$ cat src/rtl/pipeline_ctrl_pkg.sv
// Shared types and constants for the pipeline stall/flush sequencer.
//   state_t    : memory handshake FSM state (IDLE / REQ / DONE)
//   REG_ADDR_W : register-file address width
//   REG_ZERO   : hard-wired zero register, never a real hazard source
package pipeline_ctrl_pkg;

    localparam int REG_ADDR_W = 5;
    localparam logic [REG_ADDR_W-1:0] REG_ZERO = 5'd0;

    typedef enum logic [1:0] {
        IDLE = 2'd0,
        REQ  = 2'd1,
        DONE = 2'd2
    } state_t;

endpackage

$ cat src/rtl/pipeline_stall_ctrl_hazard_detect.sv
// hazard_detect: combinational load-use detector.
//   i_idex_memread : load sitting in EX
//   i_idex_rt      : destination of that load
//   i_ifid_rs/rt   : source registers of the instruction in ID
//   o_load_use     : ID instruction needs the load result next cycle
module hazard_detect
    import pipeline_ctrl_pkg::*;
(
    input  logic                  i_idex_memread,
    input  logic [REG_ADDR_W-1:0] i_idex_rt,
    input  logic [REG_ADDR_W-1:0] i_ifid_rs,
    input  logic [REG_ADDR_W-1:0] i_ifid_rt,
    output logic                  o_load_use
);

    logic w_rs_hit;
    logic w_rt_hit;

    assign w_rs_hit = (i_idex_rt == i_ifid_rs);
    assign w_rt_hit = (i_idex_rt == i_ifid_rt);

    // Writes to the zero register are discarded, so they never create a hazard.
    assign o_load_use = i_idex_memread & (i_idex_rt != REG_ZERO) & (w_rs_hit | w_rt_hit);

endmodule

$ cat src/rtl/pipeline_stall_ctrl.sv
// pipeline_stall_ctrl: central stall/flush sequencer for the 5-stage pipeline.
// Combines the data-memory req/ack handshake, load-use detection and branch
// flush into the per-register write/bubble/flush controls, and counts stalls.
// Optional build macro: MEM_TIMEOUT_EN adds a REQ watchdog and mem_err_o.
// Ports:
//   clk_i, rst_i (async, active-high)
//   IDEX_MemRead_i, IDEX_RegRt_i, IFID_RegRs_i, IFID_RegRt_i : load-use inputs
//   branch_taken_i                   : taken branch resolved in ID
//   EXMEM_MemRead_i/MemWrite_i       : memory op in MEM
//   dmem_ack_i / dmem_req_o          : data memory handshake
//   pc_write_o, ifid_write_o, ifid_flush_o, idex_bubble_o,
//   exmem_hold_o, memwb_bubble_o     : pipeline register controls
//   stall_cnt_o                      : saturating stalled-cycle count
//   mem_err_o                        : sticky memory timeout flag
module pipeline_stall_ctrl
    import pipeline_ctrl_pkg::*;
#(
    parameter int TIMEOUT_CYCLES = 255,
    parameter int CNT_W          = 32
) (
    input  logic                  clk_i,
    input  logic                  rst_i,
    input  logic                  IDEX_MemRead_i,
    input  logic [REG_ADDR_W-1:0] IDEX_RegRt_i,
    input  logic [REG_ADDR_W-1:0] IFID_RegRs_i,
    input  logic [REG_ADDR_W-1:0] IFID_RegRt_i,
    input  logic                  branch_taken_i,
    input  logic                  EXMEM_MemRead_i,
    input  logic                  EXMEM_MemWrite_i,
    input  logic                  dmem_ack_i,
    output logic                  dmem_req_o,
    output logic                  pc_write_o,
    output logic                  ifid_write_o,
    output logic                  ifid_flush_o,
    output logic                  idex_bubble_o,
    output logic                  exmem_hold_o,
    output logic                  memwb_bubble_o,
    output logic [CNT_W-1:0]      stall_cnt_o,
    output logic                  mem_err_o
);

    if (TIMEOUT_CYCLES < 1) begin : g_bad_timeout
        $error("TIMEOUT_CYCLES must be at least 1");
    end

    state_t           r_state;
    logic             r_req;
    logic [CNT_W-1:0] r_stall_cnt;
    logic             w_mem_op;
    logic             w_mem_stall;
    logic             w_load_use;
    logic             w_pc_write;

    assign w_mem_op = EXMEM_MemRead_i | EXMEM_MemWrite_i;

    // The detect cycle in IDLE already freezes, so the minimum freeze is two
    // cycles; DONE is the single release cycle in which MEM/WB captures data.
    assign w_mem_stall = (r_state == REQ) | ((r_state == IDLE) & w_mem_op);

    hazard_detect u_hazard (
        .i_idex_memread (IDEX_MemRead_i),
        .i_idex_rt      (IDEX_RegRt_i),
        .i_ifid_rs      (IFID_RegRs_i),
        .i_ifid_rt      (IFID_RegRt_i),
        .o_load_use     (w_load_use)
    );

    // Priority: mem_stall > load_use > flush. A branch blocked by load_use
    // is simply resolved again on the next cycle.
    assign w_pc_write     = ~(w_mem_stall | w_load_use);
    assign pc_write_o     = w_pc_write;
    assign ifid_write_o   = w_pc_write;
    assign idex_bubble_o  = w_load_use & ~w_mem_stall;
    assign ifid_flush_o   = branch_taken_i & ~w_mem_stall & ~w_load_use;
    assign exmem_hold_o   = w_mem_stall;
    assign memwb_bubble_o = w_mem_stall;
    assign dmem_req_o     = r_req;
    assign stall_cnt_o    = r_stall_cnt;

`ifdef MEM_TIMEOUT_EN
    localparam int WAIT_W = $clog2(TIMEOUT_CYCLES + 1);

    logic [WAIT_W-1:0] r_wait;
    logic              r_err;

    assign mem_err_o = r_err;

    always_ff @(posedge clk_i or posedge rst_i) begin
        if (rst_i) begin
            r_state <= IDLE;
            r_req   <= 1'b0;
            r_wait  <= '0;
            r_err   <= 1'b0;
        end else begin
            unique case (r_state)
                IDLE: begin
                    if (w_mem_op) begin
                        r_state <= REQ;
                        r_req   <= 1'b1;
                        r_wait  <= '0;
                    end
                end
                REQ: begin
                    // An ack on the timeout cycle wins: it is a success.
                    if (dmem_ack_i) begin
                        r_state <= DONE;
                        r_req   <= 1'b0;
                    end else if (r_wait == WAIT_W'(TIMEOUT_CYCLES - 1)) begin
                        r_state <= DONE;
                        r_req   <= 1'b0;
                        r_err   <= 1'b1;
                        r_wait  <= r_wait + 1'b1;
                    end else begin
                        r_wait  <= r_wait + 1'b1;
                    end
                end
                DONE: begin
                    r_state <= IDLE;
                    r_req   <= 1'b0;
                end
                default: begin
                    r_state <= IDLE;
                    r_req   <= 1'b0;
                end
            endcase
        end
    end
`else
    assign mem_err_o = 1'b0;

    always_ff @(posedge clk_i or posedge rst_i) begin
        if (rst_i) begin
            r_state <= IDLE;
            r_req   <= 1'b0;
        end else begin
            unique case (r_state)
                IDLE: begin
                    if (w_mem_op) begin
                        r_state <= REQ;
                        r_req   <= 1'b1;
                    end
                end
                REQ: begin
                    if (dmem_ack_i) begin
                        r_state <= DONE;
                        r_req   <= 1'b0;
                    end
                end
                DONE: begin
                    r_state <= IDLE;
                    r_req   <= 1'b0;
                end
                default: begin
                    r_state <= IDLE;
                    r_req   <= 1'b0;
                end
            endcase
        end
    end
`endif

    always_ff @(posedge clk_i or posedge rst_i) begin
        if (rst_i) begin
            r_stall_cnt <= '0;
        end else if (!w_pc_write && (r_stall_cnt != {CNT_W{1'b1}})) begin
            r_stall_cnt <= r_stall_cnt + 1'b1;
        end
    end

endmodule

$ cat config.mk
export PLATFORM = asap7
export DESIGN_NAME = pipeline_stall_ctrl
export DESIGN_NICKNAME = d
export VERILOG_FILES = /design/src/rtl/pipeline_ctrl_pkg.sv /design/src/rtl/pipeline_stall_ctrl_hazard_detect.sv /design/src/rtl/pipeline_stall_ctrl.sv
export SDC_FILE = /design/constraint.sdc
export NUM_CORES = 1
export LEC_CHECK = 0
export BUFFER_PORTS_ARGS = -buffer_cell BUFx3_ASAP7_75t_R
export CAP_MARGIN = 20
export CORE_MARGIN = 1
export CORE_UTILIZATION = 39
export CORNER = BC
export DETAILED_ROUTE_END_ITERATION = 10
export GPL_TIMING_DRIVEN = 0
export PLACE_DENSITY = 0.68
export REMOVE_ABC_BUFFERS = 1
export SLEW_MARGIN = 30
export SYNTH_ARGS = -nofsm -noshare
export SYNTH_HDL_FRONTEND = slang
export SYNTH_SLANG_ARGS = --single-unit
$ cat constraint.sdc
# times in ps, capacitances in fF
create_clock -name clk_i -period 260 [get_ports clk_i]
set_input_delay 26 -clock clk_i [delete_from_list [all_inputs] [get_ports clk_i]]
set_output_delay 26 -clock clk_i [all_outputs]
set_load 2 [all_outputs]
==> results of run 1 <==
## cell type report
cell class                 count  area share
clock buffer                   8      0.0220
inverter                      41      0.0467
multi-input combinational    111       0.343
sequential                    34       0.336
tap                           62      0.0471
tie                           35      0.0399
timing repair buffer          71       0.166
## cell families (layout without fill, tap and decap cells)
logic type,Yosys count,after routing
buffers and inverters,47,120
AND/OR/NAND/NOR,61,61
flip-flops,34,34
XOR/XNOR,28,28
AO/OA/AOI/OAI,22,22
other,2,35
## worst max-delay path by stage
| stage | startpoint | endpoint | slack [ps] | cells after the start |
|---|---|---|---|---|
| after floorplan | stall_cnt_o[0] | stall_cnt_o[27] | -14 | 6 |
| after global placement | stall_cnt_o[0] | stall_cnt_o[27] | -30 | 6 |
| after detailed placement | stall_cnt_o[0] | stall_cnt_o[27] | -29 | 6 |
| after CTS | stall_cnt_o[5] | stall_cnt_o[27] | -0.3 | 6 |
| after global routing | stall_cnt_o[1] | stall_cnt_o[27] | 0.7 | 6 |
| final | stall_cnt_o[9] | stall_cnt_o[27] | 3 | 6 |
## per-layer routing
metal | vias up | GRT usage | share of wire
M7 | - | 0 | 0
M6 | 0 | 0 | 0
M5 | 0 | 0.0226 | 0.037
M4 | 24 | 0.0400 | 0.13
M3 | 116 | 0.122 | 0.48
M2 | 1132 | 0.113 | 0.34
M1 | 807 | - | -
## power by group through the flow
stage	registers, uW	logic [uW]	clock network [uW]
floorplan	241	162	0
global placement	245	239	0
CTS	231	265	141
finish	227	276	139
global route	230	289	147
detailed placement	246	241	0
## worst max-delay path, cell delays in order (launching register included)
cell and delay [ps]:
DFFASRHQNx1 58, OR4x1 36, OR3x2 32, OR5x1 32, OR5x1 41, OR4x2 34
AOI21x1 9
## state kept, by name, summed over array words and instances, names as in the netlist
register / cells
stall_cnt_o: 32
dmem_req_o: 1
r_state: 1
## repair_timing
item / 4_1_cts / 5_1_grt
hold buffers: 1 / 1
endpoints found under the setup margin: 24 / 2
hold endpoints to repair: 2 / 4
resized for setup: 2 / 0
pin swaps: 2 / 1
setup buffers: 4 / 3
## synth_stat cells
| master | number |
|---|---|
| NOR3x1 | 2 |
| TIELOx1 | 1 |
| OR3x2 | 1 |
| AO21x1 | 4 |
| INVx1 | 41 |
| XNOR2x2 | 19 |
| DFFASRHQNx1 | 34 |
| OR5x1 | 8 |
| OAI21x1 | 5 |
| AOI21x1 | 6 |
| OR4x1 | 6 |
| OR3x1 | 10 |
| XOR2x2 | 8 |
| NAND2x1 | 1 |
| AO32x1 | 1 |
| NOR2x1 | 7 |
| AND5x1 | 1 |
| AND2x2 | 7 |
| OR4x2 | 7 |
| XNOR2x1 | 1 |
| AO221x1 | 2 |
| AND3x1 | 7 |
| OA21x2 | 3 |
| BUFx2 | 4 |
| TIEHIx1 | 1 |
| OR2x2 | 4 |
| OA31x2 | 1 |
| BUFx3 | 2 |
## stage by stage
step           std cells  hold WS [ps]  setup WS, ps  power (uW)
6_report             362          2.89          3.46         643
5_1_grt              362         0.757         0.702         665
3_3_place_gp         343          33.4         -29.6         485
2_1_floorplan        221          21.6         -14.2         403
4_1_cts              356          2.03        -0.343         638
3_5_place_dp         343          33.9         -29.2         487
==> run summary, run 1 <==
status: finished, final reports clean
r2r startpoint: stall_cnt_o[9]
count of clock tree sinks: 34
max-cap viol count: 0
Initial Util: 0.400
Compound-Gate Fraction of Synth Area: 0.0905
Reg2Reg Setup Slack: 3 ps
Int Pwr: 424 uW
Vias: 2079
most frequent cells in the layout: 67 x BUFx3, 41 x INVx1, 34 x DFFASRHQNx1, 34 x TIEHIx1, 19 x XNOR2x2
sequential cell area: 12.9 sq um
DRT M2 WL: 183 um
Clock Tree Buf Depth: 2
CTS Root Cell: BUFx2
Area growth, synth to finish: 35.3%
max-slew violations: 0
Hold Crit Depth: 3
RSZ-0062 raised after global routing: no
first-pass GRT wire length: 873 um
synth unique cells: 28
fin crit share: 0.987
register area share after synthesis: 0.454
Critical Path Fanout Max: 6
core region area: 71.0 sq um
antenna-violating nets left: 0
CP Launch Type: flip-flop
Routed M3 length: 257 um
minimum period implied by the final worst setup slack: 257 ps
Fmax: 3900 MHz
syn avg cell area: 0.146 sq um
crit path kind: reg -> reg
Slew @ Worst Pin: 76.4 ps
clock network power share: 0.217
wire length per cell: 1.48 um
Yosys reg bits: 34
layout cell share with drive strength beyond 1: 0.437
Hold Path Class: in -> reg
RR Endpoint: stall_cnt_o[27]
hold_sp: dmem_ack_i
First-pass DRT Iterations: 3
part of the power in registers: 0.354
DRC: 0
Die X: 10.5 um
XOR/XNOR Fraction of Synth Area: 0.159
Final #Nets: 321
Power Density: 16700 nW/um^2
largest net degree at the start of global routing: 35
Worst-Skew Late Latency: 38 ps
hold path endpoint: dmem_req_o
CTS tree: built
largest cells by area after synthesis: DFFASRHQNx1 45%, XNOR2x2 11%, INVx1 6.3%
power share of the combinational group: 0.429
Final Core Density: 0.541
Pleak: 0.0229 uW
Reg2Reg Depth: 6
antenna diode count: 0
Die Area: 111 sq um
YS warnings: 1
Final Cell Area: 38.4 sq um
post-synth top area share: 0.454
drt via density: 5.74
CP required: 284 ps
die span in y: 10.5 um
GR Overflow Total: 0
vias in the first global route: 2033
clock transition at the registers of the reported paths: 22 ps
Switching Share: 0.340
Fill cells: 402
Mapped Area: 28.4 sq um
worst vdd ir: 4.16 mV
Placer Congestion: 0.525
Post-DP Area: 36.4 sq um
M4 Routed Length: 72 um
Multi-input gate area: 13.2 sq um
Synth area leader: DFFASRHQNx1
simple-gate share of the synthesized area: 0.213
GRT Overall Usage: 0.0606
H-tree depth: 2
Initial DRC Count: 41
post-synthesis adder-cell area fraction: 0
largest family of logic cells by synthesized area: simple AND/OR/NAND/NOR gates
Hold Violations, Final: 0
Post-Syn Instances: 194
Num CTS Buffers: 5
max_slew headroom: 0.761
Worst Skew: 3.19 ps
FP Rows: 31
detailed-placement wirelength estimate: 418 um
Net Sw Power: 218 uW
CP arrival: 281 ps
CP endpoint kind: flip-flop
most common cell after layout, fill and taps aside: BUFx3
IO Count: 62
IO Port Bufs: 60
Final setup viols: 0
final setup TNS: 0 ps
final WL: 534 um
No activity file was read; power rests on OpenSTA's default activity.
==> run 2, diff against run 1 <==
--- a/config.mk
+++ b/config.mk
@@ -7,14 +7,14 @@
 export LEC_CHECK = 0
 export BUFFER_PORTS_ARGS = -buffer_cell BUFx3_ASAP7_75t_R
 export CAP_MARGIN = 20
-export CORE_MARGIN = 1
+export CORE_MARGIN = 1.5
 export CORE_UTILIZATION = 39
 export CORNER = BC
 export DETAILED_ROUTE_END_ITERATION = 10
 export GPL_TIMING_DRIVEN = 0
 export PLACE_DENSITY = 0.68
 export REMOVE_ABC_BUFFERS = 1
-export SLEW_MARGIN = 30
+export SLEW_MARGIN = 20
 export SYNTH_ARGS = -nofsm -noshare
 export SYNTH_HDL_FRONTEND = slang
 export SYNTH_SLANG_ARGS = --single-unit
==> run 2 against run 1 <==
  * Core utilization decreased by 0.47 points
  * Non-clock buffer count shrank 2
  * Maximum frequency grew 0.43%
  * Final cell count is 0.55% lower
  * Sequential share of layout area up 0.30 points
  * Clock-buffer cell count did not move
  * Largest power group unchanged
  * Highest routed layer unchanged
==> run summary, run 2 (synthesis gave the netlist of run 1 again) <==
status: finished, final reports clean
fin crit share: 0.982
Worst Skew: 3.78 ps
wire length per cell: 1.60 um
Hold Path Class: in -> reg
Pleak: 0.0227 uW
delay-heaviest family, CP: simple AND/OR/NAND/NOR gates
max incr delay on CP: 47 ps
Largest register FFs: 32
crit path buf inv count: 1
Reg2Reg Setup Slack: 5 ps
Die Area: 133 sq um
crit path kind: reg -> reg
IO Count: 62
Power Density: 16900 nW/um^2
Fmax: 3910 MHz
Hold Violations, Final: 0
CP endpoint kind: flip-flop
r2r startpoint: stall_cnt_o[1]
core region area: 71.0 sq um
max_slew headroom: 0.343
Placer Congestion: 0.518
Die X: 11.5 um
Vias: 2066
Reg2Reg Depth: 7
FP Rows: 31
Hold Crit Depth: 3
max-slew violations: 0
DRC: 0
sequential cell area: 12.9 sq um
Critical-path top delay cell: OR5x2
hold path endpoint: dmem_req_o
Initial Util: 0.400
Initial DRC Count: 50
die span in y: 11.5 um
Final setup viols: 0
critical path, cell by cell: OR5x2, BUFx3, NOR3x1, AO32x1, AO21x2, NOR2x1, XNOR2x2
First-pass DRT Iterations: 4
Multi-input gate area: 13.2 sq um
Clock Tree Buf Depth: 2
count of clock tree sinks: 34
final setup TNS: 0 ps
CTS tree: built
drt via density: 5.74
clock transition at the registers of the reported paths: 24 ps
Critical Path Fanout Max: 23
max-cap viol count: 0
GR Overflow Total: 0
PnR worst setup slack: 4.57 ps
RSZ-0062 raised after global routing: no
RR Endpoint: stall_cnt_o[17]
CP required: 286 ps
minimum period implied by the final worst setup slack: 255 ps
Num CTS Buffers: 5
H-tree depth: 2
Slew @ Worst Pin: 210 ps
layout cell share with drive strength beyond 1: 0.433
largest net degree at the start of global routing: 35
Final #Nets: 319
Fill cells: 403
first-pass GRT wire length: 914 um
most frequent cells in the layout: 68 x BUFx3, 41 x INVx1, 34 x DFFASRHQNx1, 34 x TIEHIx1, 19 x XNOR2x2
final WL: 577 um
Area growth, synth to finish: 34.1%
GRT Overall Usage: 0.0523
CTS Root Cell: BUFx2
Worst-Skew Late Latency: 38 ps
CP Launch Type: flip-flop
antenna diode count: 0
most common cell after layout, fill and taps aside: BUFx3
antenna-violating nets left: 0
detailed-placement wirelength estimate: 451 um
IO Port Bufs: 60
CP arrival: 281 ps
hold_sp: dmem_ack_i
worst vdd ir: 3.83 mV
vias in the first global route: 1971
post-place setup slack: -29.9 ps
[run 2: power breakdown]
group / internal [uW] / leakage, uW / switching [uW]
clock network: 73.8 / 0.000641 / 66.9
logic: 146 / 0.0181 / 129
registers: 204 / 0.00397 / 24.8
[run 2: stage by stage]
stage / instances / utilization / hold slack [ps] / cell area, sq um / power, uW
floorplan: 221 / - / 21.6 / 29.3 / 403
global placement: 343 / 0.513 / 33.4 / 36.4 / 486
detailed placement: 343 / 0.513 / 34.1 / 36.4 / 488
CTS: 356 / 0.531 / 2.93 / 37.7 / 641
global route: 360 / 0.536 / 3.11 / 38.0 / 666
finish: 360 / 0.536 / 3.98 / 38.0 / 645
[run 2: tightest hold or removal path: stages]
cell	delay (ps)
BUFx2	10
BUFx3	12
AOI21x1	6
[run 2: metal layers]
metal	GRT usage	routed length, um	up-vias
M2	0.105	207	1113
M7	0	0	-
M4	0.0368	87	25
M5	0.0163	15	0
M6	0	0	0
M3	0.0991	268	124
M1	-	-	804
[run 2: timing repair]
action                                  CTS  global route
endpoints found under the hold margin     2             0
hold buffers                              1             0
setup buffers                             4             4
endpoints found under the setup margin   24             1
resized for setup                         2             0
pin swaps                                 2             1
[run 2: how the worst max path moves through the flow]
stage	slack (ps)	from	end	cells past startpoint
3_5_place_dp	-30	stall_cnt_o[0]	stall_cnt_o[27]	6
4_1_cts	-0.1	stall_cnt_o[5]	stall_cnt_o[27]	6
5_1_grt	0.5	stall_cnt_o[1]	stall_cnt_o[17]	7
2_1_floorplan	-14	stall_cnt_o[0]	stall_cnt_o[27]	6
6_report	5	stall_cnt_o[1]	stall_cnt_o[17]	7
3_3_place_gp	-30	stall_cnt_o[0]	stall_cnt_o[27]	6
[run 2: area by class of cell]
| cell class | count | area share |
|---|---|---|
| Clock buffer | 8 | 0.0222 |
| Timing Repair Buffer | 69 | 0.158 |
| Multi-Input combinational cell | 111 | 0.346 |
| Sequential cell | 34 | 0.339 |
| Inverter | 41 | 0.0471 |
| Tap cell | 62 | 0.0475 |
| Tie cell | 35 | 0.0402 |
==> run 3, diff against run 2 <==
--- a/config.mk
+++ b/config.mk
@@ -12,7 +12,8 @@
 export CORNER = BC
 export DETAILED_ROUTE_END_ITERATION = 10
 export GPL_TIMING_DRIVEN = 0
-export PLACE_DENSITY = 0.68
+export PLACE_DENSITY = 0.7
+export RECOVER_POWER = 50
 export REMOVE_ABC_BUFFERS = 1
 export SLEW_MARGIN = 20
 export SYNTH_ARGS = -nofsm -noshare
==> run 3 against run 2 <==
  * Flip-flop and latch count unchanged
  * Non-clock buffer count up 4
  * Die area stayed put
  * First-iteration DRC count is 40% lower
  * Wire length down 2.9%
  * Via count is 2.5% lower
  * Largest cell class unchanged
==> run summary, run 3 (synthesis gave the netlist of run 1 again) <==
Vias: 2015
crit path kind: reg -> reg
DRC: 0
fin crit share: 0.986
Post-Layout Cell Count: 364
Fill cells: 401
Area growth, synth to finish: 34.5%
CP Launch Type: flip-flop
max_slew headroom: 0.339
wire length per cell: 1.54 um
crit path buf inv count: 0
critical path, cell by cell: OR5x2, OR3x2, OR5x1, OR5x1, OR4x2, AOI21x1
largest net degree at the start of global routing: 35
IO Count: 62
Multi-input gate area: 13.2 sq um
CP endpoint kind: flip-flop
max-cap viol count: 0
sequential cell area: 12.9 sq um
Hold Path Class: in -> reg
Final setup viols: 0
final WL: 560 um
IO Port Bufs: 60
CP required: 284 ps
Largest register FFs: 32
Critical Path Fanout Max: 7
Initial Util: 0.400
Worst-Skew Late Latency: 38 ps
Clock Tree Buf Depth: 2
layout cell share with drive strength beyond 1: 0.440
max incr delay on CP: 50 ps
critical path depth: 6
crit path to: stall_cnt_o[27]
most common cell after layout, fill and taps aside: BUFx3
Fmax: 3900 MHz
Initial DRC Count: 30
CP startpoint: stall_cnt_o[4]
RSZ-0062 raised after global routing: yes
Reg2Reg Setup Slack: 4 ps
Die X: 11.5 um
placed insts: 343
H-tree depth: 2
Slew @ Worst Pin: 211 ps
final setup TNS: 0 ps
GR Overflow Total: 0
Power Density: 16900 nW/um^2
Pleak: 0.0225 uW
First-pass DRT Iterations: 3
r2r startpoint: stall_cnt_o[4]
core region area: 71.0 sq um
clock transition at the registers of the reported paths: 23 ps
worst vdd ir: 3.90 mV
Reg2Reg Depth: 6
Final Core Density: 0.537
CTS Root Cell: BUFx2
Die Area: 133 sq um
CP arrival: 280 ps
drt via density: 5.54
Num CTS Buffers: 5
Placer Congestion: 0.526
minimum period implied by the final worst setup slack: 256 ps
first-pass GRT wire length: 923 um
RR Endpoint: stall_cnt_o[27]
CTS tree: built
count of clock tree sinks: 34
Top cell by count, worst path: OR5x1
Hold Violations, Final: 0
most frequent cells in the layout: 55 x BUFx3, 41 x INVx1, 34 x DFFASRHQNx1, 34 x TIEHIx1, 24 x BUFx2
vias in the first global route: 1921
die span in y: 11.5 um
GRT Overall Usage: 0.0526
max-slew violations: 0
Fin Hold WS: 3.36 ps
Final #Nets: 323
Worst Skew: 3.99 ps
antenna-violating nets left: 0
antenna diode count: 0
delay-heaviest family, CP: simple AND/OR/NAND/NOR gates
status: finished, final reports clean
Critical-path top delay cell: OR5x2
FP Rows: 31
detailed-placement wirelength estimate: 450 um
## run 3: cell count changes in the layout (fill, tap and decap cells not counted)
cell	previous run	this run
BUFx2	7	24
BUFx3	68	55
## run 3: how the worst min path moves through the flow
stage                          start         end  slack [ps]  depth (start not counted)
final                     dmem_ack_i  dmem_req_o           3                          3
after global routing      dmem_ack_i  dmem_req_o           1                          3
after CTS                 dmem_ack_i  dmem_req_o           2                          3
after detailed placement  dmem_ack_i  dmem_req_o          33                          2
after global placement    dmem_ack_i  dmem_req_o          33                          2
after floorplan           dmem_ack_i  dmem_req_o          22                          1
## run 3: tightest hold or removal path, stage by stage
cell and delay, ps:
BUFx2 10, BUFx3 12, AOI21x1 6
## run 3: repair_timing
| item | CTS | global route |
|---|---|---|
| endpoints found under the hold margin | 2 | 0 |
| gates resized for setup | 2 | 0 |
| hold buffers | 1 | 0 |
| pin swaps | 2 | 3 |
| setup buffers | 4 | 8 |
| endpoints found under the setup margin | 24 | 3 |
## run 3: metal layers
metal	track usage	up-vias	routed length [um]
M7	0	-	0
M2	0.114	1064	227
M6	0	0	0
M1	-	812	-
M4	0.0327	23	67
M5	0.0193	0	20
M3	0.0936	116	245
## run 3: per-stage QoR
step	setup slack [ps]	instance area [sq um]	power (uW)
2_1_floorplan	-14.2	29.3	403
3_3_place_gp	-28.5	36.4	486
3_5_place_dp	-29.3	36.4	488
4_1_cts	-0.665	37.7	641
5_1_grt	-1.35	38.1	668
6_report	3.72	38.1	644
## run 3: report_power, final
part / switching [uW] / internal (uW) / total, uW
registers: 24.8 / 204 / 229
logic: 130 / 144 / 274
clock network: 66.7 / 73.8 / 140
total: 221 / 423 / 644
## run 3: final cells by class
class / instances / area share
Clock buffer: 8 / 0.0222
Multi-Input combinational cell: 111 / 0.345
Sequential cell: 34 / 0.338
Tap cell: 62 / 0.0474
Tie cell: 35 / 0.0401
Timing Repair Buffer: 73 / 0.161
Inverter: 41 / 0.0470
